$ cat src/rtl/wb_pkg.sv
// Shared constants and types for the writeback-select stage.
package wb_pkg;

    localparam int unsigned WB_WIDTH   = 32;
    localparam int unsigned WB_REG_AW  = 5;
    localparam int unsigned WB_SEL_W   = 2;
    localparam int unsigned WB_NUM_SRC = 4;

    typedef logic [WB_SEL_W-1:0] wb_sel_t;

    // Writeback source indices driven by the control unit
    localparam wb_sel_t WB_SRC_ALU = 2'd0;
    localparam wb_sel_t WB_SRC_MEM = 2'd1;
    localparam wb_sel_t WB_SRC_PC4 = 2'd2;
    localparam wb_sel_t WB_SRC_LUI = 2'd3;

endpackage

$ cat src/rtl/wb_mux_n.sv
// Combinational N-way indexed mux; out-of-range selects yield zero and flag illegal.
module wb_mux_n #(
    parameter int unsigned WIDTH   = 32,
    parameter int unsigned NUM_SRC = 4,
    parameter int unsigned SEL_W   = 2
) (
    input  logic [NUM_SRC*WIDTH-1:0] i_src_data,
    input  logic [SEL_W-1:0]         i_sel,
    output logic [WIDTH-1:0]         o_data,
    output logic                     o_illegal
);

    localparam int unsigned CMP_W = SEL_W + 1;

    always_comb begin
        o_data = '0;
        for (int k = 0; k < int'(NUM_SRC); k++) begin
            if (i_sel == SEL_W'(k)) begin
                o_data = i_src_data[k*WIDTH +: WIDTH];
            end
        end
    end

    // A fully populated select space can never go out of range
    generate
        if (NUM_SRC < (1 << SEL_W)) begin : g_chk
            assign o_illegal = ({1'b0, i_sel} >= CMP_W'(NUM_SRC));
        end else begin : g_full
            assign o_illegal = 1'b0;
        end
    endgenerate

endmodule

$ cat src/rtl/wb_select_stage.sv
// Writeback-source select plus MEM/WB pipeline register feeding register-file WD3/A3/WE3.
module wb_select_stage
    import wb_pkg::*;
#(
    parameter int unsigned WIDTH   = WB_WIDTH,
    parameter int unsigned NUM_SRC = WB_NUM_SRC,
    parameter int unsigned SEL_W   = WB_SEL_W,
    parameter int unsigned REG_AW  = WB_REG_AW
) (
    input  logic                     clk,
    input  logic                     rst_n,
    input  logic                     in_valid,
    input  logic                     stall,
    input  logic                     flush,
    input  logic [NUM_SRC*WIDTH-1:0] src_data,
    input  logic [SEL_W-1:0]         src_sel,
    input  logic [REG_AW-1:0]        rd_in,
    input  logic                     we_in,
    output logic                     wb_valid,
    output logic [WIDTH-1:0]         wd3,
    output logic [REG_AW-1:0]        a3,
    output logic                     we3,
    output logic                     sel_err,
    output logic [WIDTH-1:0]         fwd_data
);

    logic [WIDTH-1:0]  w_sel_data;
    logic              w_illegal;
    logic              w_we_qual;

    logic              r_valid;
    logic [WIDTH-1:0]  r_wd3;
    logic [REG_AW-1:0] r_a3;
    logic              r_we3;
    logic              r_sel_err;

    wb_mux_n #(
        .WIDTH   (WIDTH),
        .NUM_SRC (NUM_SRC),
        .SEL_W   (SEL_W)
    ) u_mux (
        .i_src_data (src_data),
        .i_sel      (src_sel),
        .o_data     (w_sel_data),
        .o_illegal  (w_illegal)
    );

    // x0 is hardwired zero, and an illegal select must never reach the register file
    assign w_we_qual = in_valid & we_in & (rd_in != '0) & ~w_illegal;

    // Priority: reset > flush > stall > load; flush leaves the data/address untouched
    always_ff @(posedge clk) begin
        if (!rst_n) begin
            r_valid   <= 1'b0;
            r_wd3     <= '0;
            r_a3      <= '0;
            r_we3     <= 1'b0;
            r_sel_err <= 1'b0;
        end else if (flush) begin
            r_valid   <= 1'b0;
            r_we3     <= 1'b0;
            r_sel_err <= 1'b0;
        end else if (!stall) begin
            r_valid   <= in_valid;
            r_wd3     <= w_sel_data;
            r_a3      <= rd_in;
            r_we3     <= w_we_qual;
            r_sel_err <= in_valid & w_illegal;
        end
    end

    assign wb_valid = r_valid;
    assign wd3      = r_wd3;
    assign a3       = r_a3;
    assign we3      = r_we3;
    assign sel_err  = r_sel_err;
    assign fwd_data = w_sel_data;

endmodule

$ cat config.mk
export PLATFORM = asap7
export DESIGN_NAME = wb_select_stage
export DESIGN_NICKNAME = d
export VERILOG_FILES = /design/src/rtl/wb_pkg.sv /design/src/rtl/wb_mux_n.sv /design/src/rtl/wb_select_stage.sv
export SDC_FILE = /design/constraint.sdc
export NUM_CORES = 1
export LEC_CHECK = 0
export ABC_AREA = 1
export BUFFER_PORTS_ARGS = -buffer_cell BUFx2_ASAP7_75t_R
export CAP_MARGIN = 0
export CORE_MARGIN = 2
export CORE_UTILIZATION = 55
export CORNER = WC
export DETAILED_ROUTE_END_ITERATION = 6
export PLACE_DENSITY = 0.95
export SYNTH_ARGS = -nofsm -noshare
export SYNTH_HDL_FRONTEND = slang
export SYNTH_HIERARCHICAL = 1
export SYNTH_MINIMUM_KEEP_SIZE = 0
export SYNTH_SLANG_ARGS = --single-unit
$ cat constraint.sdc
# times in ps, capacitances in fF
create_clock -name clk -period 880 [get_ports clk]
set_clock_uncertainty 10 [all_clocks]
set_input_delay 176 -clock clk [delete_from_list [all_inputs] [get_ports clk]]
set_output_delay 176 -clock clk [all_outputs]
set_load 5 [all_outputs]
==> results of run 1 <==
power groups by stage:
| stage | registers, uW | logic [uW] | clock network, uW |
|---|---|---|---|
| final | 46.4 | 69.2 | 24.9 |
| after global routing | 46.5 | 72.4 | 26.7 |
| after CTS | 46.4 | 69.8 | 25.5 |
| after detailed placement | 48.0 | 69.7 | 0 |
| after global placement | 48.0 | 69.1 | 0 |
| after floorplan | 47.9 | 56.2 | 0 |
worst register-to-register path, stage delays in order (launching register included):
cell and delay [ps]:
DFFHQNx1 78, INVx1 22, AO21x1 29, AND3x2 42
placed cells by master, fill, tap and decap left out:
cell type  count
INVx8          1
INVx3          3
INVx1        140
AND3x1        49
AOI21x1        3
TIELOx1        1
BUFx5          4
BUFx2        213
BUFx4f         2
OR3x1         34
BUFx4          5
OR2x2          1
INVx2          1
NOR2x1        67
DFFHQNx1      40
AO21x1        37
AND3x2        20
OAI21x1        1
NAND2x2       32
NOR3x1        96
NAND2x1       11
layout make-up:
type,count,share of cell area [%]
clock buffers,7,0.963
clock inverters,1,0.0944
inverters,144,8.38
multi-input cells,351,51.8
flip-flops and latches,40,15.1
well taps,78,2.94
tie cells,1,0.0566
repair buffers,217,20.7
metrics by stage:
stage	std cells	util (%)	hold slack (ps)	area [sq um]
4_1_cts	839	67.6	88.2	77.2
5_1_grt	839	67.6	93.3	77.2
6_report	839	67.6	87.3	77.2
2_1_floorplan	585	-	120	65.6
3_3_place_gp	831	66.9	86.1	76.4
3_5_place_dp	831	66.9	88.0	76.4
worst max-delay path by stage:
| stage | end | startpoint | slack [ps] |
|---|---|---|---|
| 6_report | fwd_data[19] | src_sel[0] | 138 |
| 5_1_grt | fwd_data[15] | src_sel[0] | 133 |
| 3_3_place_gp | fwd_data[12] | src_sel[1] | 157 |
| 2_1_floorplan | fwd_data[0] | src_sel[1] | 345 |
| 3_5_place_dp | fwd_data[28] | src_sel[0] | 149 |
| 4_1_cts | fwd_data[28] | src_sel[0] | 147 |
cells by family after synthesis:
group | Yosys count | synth area share (%)
compound gates | 41 | 5.65
simple gates | 310 | 55.3
other cells | 1 | 0.0667
buf+inv | 193 | 21.2
flops | 40 | 17.8
registers in the layout, summed over array words and instances, names as in the netlist:
signal / cells
we3: 1
wd3: 32
a3: 5
sel_err: 1
wb_valid: 1
layer usage:
metal | GRT usage (%) | wire length, um | up-vias
M7 | 0 | 0 | -
M6 | 0 | 0 | 0
M5 | 6.36 | 209 | 0
M4 | 4.52 | 196 | 149
M3 | 16.6 | 745 | 345
M2 | 16.3 | 545 | 2538
M1 | - | - | 2149
==> results by group, run 1 <==
Synth
  • Top cell type's share of synthesized area: 23.5%
  • Top post-synthesis cells by area: NOR3x1 (23%), DFFHQNx1 (18%), INVx1 (9.3%)
  • Synthesis-stage register bit count: 40
  • Yosys top cell by area: NOR3x1
  • Syn_area_per_cell: 0.112 sq um
  • YS warnings: 33
  • Commonest cells in the netlist: INVx1 (140), NOR3x1 (96), NOR2x1 (67)
  • Ys flop type: DFFHQNx1
  • Post-synthesis sequential area ratio: 17.8%
  • Library cells used by synthesis: 22
  • Post-Syn Nets: 726
  • Most common cell in the netlist: INVx1
  • Post-synth ARST share: 0%
  • Synthesized cell area: 65.6 sq um
  • Gate count after technology mapping: 585

Routing
  • DRC Markers: 0
  • Detailed-router iteration count before antenna repair: 4
  • Routed Antenna Nets: 0
  • DR iter-0 viols: 94
  • WL/cell: 2.02 um
  • Vias per std cell: 6.18
  • Routed vias: 5181
  • Final wirelength: 1700 um

Global routing
  • Vias in the first global route: 4937
  • Largest net degree at the start of global routing: 43
  • Gr usage total: 8.86%
  • Overflow after GRT: 0
  • First-pass GRT wire length: 2570 um

Clock tree
  • Clk slew on worst S/H paths: 35 ps
  • Clock Latency Late Sink: 79 ps
  • Clk root buf: BUFx4
  • TritonCTS Buffers: 5
  • CTS HTree Levels: 2
  • Setup bufs post-CTS: 0
  • Bufs on Longest Clock Path: 2
  • CTS Sinks: 40
  • Hold-fix buffers, CTS: 0
  • CTS tree: done
  • CTS resizes: 0

STA
  • Rel. slew slack: 26.0%
  • F_max: 1.35 GHz
  • Hold Fails Final Rpt: 0
  • Final WS setup: 138 ps
  • Setup_tns: 0 ps
  • Fin crit share: 84.4%
  • Setup violators final: 0
  • RSZ-0062 raised after global routing: false
  • Worst Tran Pin Value: 237 ps
  • Tmin final: 742 ps
  • Slew Limit Fails: 0

Layout
  • Area grow syn2layout: 17.8%
  • Register Area: 11.7 sq um
  • Filler cell count: 616
  • Area of the multi-input gates: 40.0 sq um
  • Antenna cells: 0
  • # nets final: 901
  • Share of layout cells above drive strength 1: 37.1%

Power and ir drop
  • Clock power share: 17.7%
  • Design Power: 141 uW
  • Seq pwr share: 33.0%
  • Logic gate share of total power: 49.2%
  • P_sw: 55.2 uW
  • Power density over the cells: 1820 nW/um^2
  • Net Sw Frac: 39.3%
  • P_leak: 0.818 uW
  • Peak supply drop: 1.40 mV
  • P_int: 84.5 uW

Worst setup path
  • Reg2reg start: a3[2]
  • Maximum net fanout on the critical path: 35
  • Family with the most delay on the worst path: buffers and inverters
  • Crit. End Element: output pin
  • CP required: 694 ps
  • WS Path Type: in2out
  • WP depth: 6
  • Buf/Inv on CP: 3
  • CP max stage delay: 133 ps
  • Crit-path slowest cell: INVx3
  • Internal reg-to-reg setup slack: 683 ps
  • Cell Chain, Critical Path: BUFx5 > INVx3 > NOR3x1 > NOR2x1 > NAND2x2 > BUFx2
  • Arrival time worst endpoint: 556 ps
  • Worst R2R End: a3[2]
  • Reg2reg path depth: 3
  • CP startpoint kind: input port

Place
  • Post-DP HPWL: 1440 um
  • Final GP Congestion: 0.592
  • Dpl ws: 149 ps
  • PortBufs: 212

Run
  • Maxcap violations: 0

Worst hold path
  • Worst min path class: reg2reg
  • Worst hold path depth: 3
  • Worst Hold End: wb_valid
  • Worst hold path startpoint: wb_valid

Floorplan
  • Die area: 223 sq um
  • Die outline height: 14.9 um
  • # IOs: 213
  • Cell Rows: 39
  • Initial core utilization: 57.4%
  • Core Area: 114 sq um
  • DIE WIDTH: 14.9 um

Outcome
  • Run status: complete, no violations
Note: power is estimated with default switching activity, not from simulation.
==> run 2, diff against run 1 <==
Settings changed: CORE_UTILIZATION 55 to 51, PLACE_DENSITY 0.95 to 0.91.
Clock period 880 ps to 760 ps, I/O delays scaled along.
==> run 2 against run 1 <==
Register-to-register slack lost 120 ps. Utilization down 5.5 points. Clock-buffer cell count unchanged. Clock power rose by 24%. Sequential share of layout area fell by 0.060 points. Global-route usage fell by 0.37 points. Combinational power grew 16%. Highest routed layer unchanged. Setup slack worse by 61 ps. First-iteration DRC count up 20%. Via count decreased by 0.60%.
==> results by group, run 2 (synthesis gave the netlist of run 1 again) <==
STA
  • Rel. slew slack: 23.2% (-2.8 points)
  • Worst Hold Slack: 87.5 ps (+0.239 ps)
  • Tmin final: 683 ps
  • Worst Tran Pin Value: 246 ps (+8.87 ps)
  • Fin crit share: 89.9%
  • Final WS setup: 76.5 ps (-61.1 ps)
  • Setup violators final: 0 (unchanged)
  • RSZ-0062 raised after global routing: false
  • F_max: 1.46 GHz
  • Slew Limit Fails: 0 (unchanged)
  • Hold Fails Final Rpt: 0 (unchanged)
  • Setup_tns: 0 ps (unchanged)

Worst hold path
  • Worst hold path depth: 3 (unchanged)
  • Worst min path class: reg2reg

Place
  • Dpl ws: 86.9 ps (-61.9 ps)
  • PortBufs: 212 (unchanged)
  • Post-DP HPWL: 1410 um (-2.1%)
  • Final GP Congestion: 0.561 (-5.3%)

Floorplan
  • DIE WIDTH: 15.3 um (+2.8%)
  • Die outline height: 15.3 um (+2.8%)
  • # IOs: 213 (unchanged)
  • Core Area: 125 sq um (+9.3%)
  • Cell Rows: 41 (+5.1%)
  • Die area: 235 sq um (+5.7%)
  • Initial core utilization: 52.5% (-4.9 points)

Layout
  • Post-Route Utilization: 62.1% (-5.5 points)
  • Area grow syn2layout: 18.3%
  • Max FFs per register: 32 (unchanged)
  • Antenna cells: 0 (unchanged)
  • Share of layout cells above drive strength 1: 37.1% (unchanged)
  • Commonest non-fill, non-tap cells in the layout: BUFx2 (212), INVx1 (140), NOR3x1 (96)
  • Most common cell after layout, fill and taps aside: BUFx2
  • # nets final: 901 (unchanged)
  • Filler cell count: 709 (+15%)

Routing
  • DR iter-0 viols: 113 (+20%)
  • Detailed-router iteration count before antenna repair: 4 (unchanged)
  • WL/cell: 2.03 um (+0.46%)
  • DRC Markers: 0 (unchanged)
  • Routed Antenna Nets: 0 (unchanged)
  • Vias per std cell: 6.11 (-1.1%)
  • Routed vias: 5150 (-0.60%)
  • Final wirelength: 1710 um (+0.94%)

Global routing
  • Vias in the first global route: 5022 (+1.7%)
  • First-pass GRT wire length: 2520 um (-2.1%)
  • Largest net degree at the start of global routing: 48 (+12%)
  • Overflow after GRT: 0 (unchanged)
  • Gr usage total: 8.49% (-0.37 points)

Worst setup path
  • Crit. End Element: output pin
  • Maximum net fanout on the critical path: 32 (-8.6%)
  • CP required: 598 ps (-96 ps)
  • Reg2reg path depth: 3 (unchanged)
  • WS Path Type: in2out
  • CP startpoint kind: input port
  • Arrival time worst endpoint: 521 ps (-35 ps)

Clock tree
  • CTS tree: done
  • Bufs on Longest Clock Path: 2 (unchanged)
  • Clock Latency Late Sink: 81 ps (+2 ps)
  • TritonCTS Buffers: 5 (unchanged)
  • Clk root buf: BUFx4
  • CTS HTree Levels: 2 (unchanged)
  • CTS Sinks: 40 (unchanged)
  • Setup bufs post-CTS: 0 (unchanged)
  • CTS resizes: 0 (unchanged)
  • Clk slew on worst S/H paths: 36 ps (about the same)
  • Hold-fix buffers, CTS: 0 (unchanged)

Run
  • Maxcap violations: 0 (unchanged)

Power and ir drop
  • Peak supply drop: 1.82 mV (+30%)
  • P_leak: 0.823 uW (+0.63%)
  • Power density over the cells: 2120 nW/um^2 (+17%)

Outcome
  • Run status: complete, no violations
==> run 2: report_power, final <==
group          total [uW]  switching (uW)  internal, uW
Sequential           53.6           0.794          52.7
Combinational        80.1            47.6          31.8
Clock                31.0            16.0          15.0
==> run 2: layer usage <==
| layer | vias to the layer above | routed length, um | track usage, % |
|---|---|---|---|
| M7 | - | 0 | 0 |
| M6 | 0 | 0 | 0 |
| M5 | 0 | 223 | 6.25 |
| M4 | 146 | 210 | 4.71 |
| M3 | 331 | 726 | 15.9 |
| M2 | 2524 | 552 | 15.3 |
| M1 | 2149 | - | - |
==> run 2: area by class of cell <==
class	count	area, sq um	area share, %
tie	1	0.0437	0.0564
sequential	40	11.7	15.0
tap	82	2.39	3.08
inverter	144	6.47	8.35
clock inverter	1	0.0729	0.0940
multi-input combinational	351	40.0	51.6
timing repair buffer	217	16.1	20.8
clock buffer	7	0.787	1.02
==> run 2: worst max-delay path: stages <==
cell     delay (ps)
BUFx5            57
INVx3           128
NOR3x1           60
NOR2x1           34
NAND2x2          18
BUFx2            44
==> run 2: through the flow <==
step | cells | area [sq um] | power [uW]
after floorplan | 585 | 65.6 | 120
after global placement | 835 | 76.7 | 136
after detailed placement | 835 | 76.7 | 136
after CTS | 843 | 77.6 | 166
after global routing | 843 | 77.6 | 171
final | 843 | 77.6 | 165
==> run 2: worst paths after layout <==
path	from	to	slack, ps
setup / recovery	src_sel[0]	fwd_data[28]	77
hold / removal	we3	we3	88
setup reg to reg	wd3[12]	wd3[12]	564
hold reg to reg	we3	we3	88
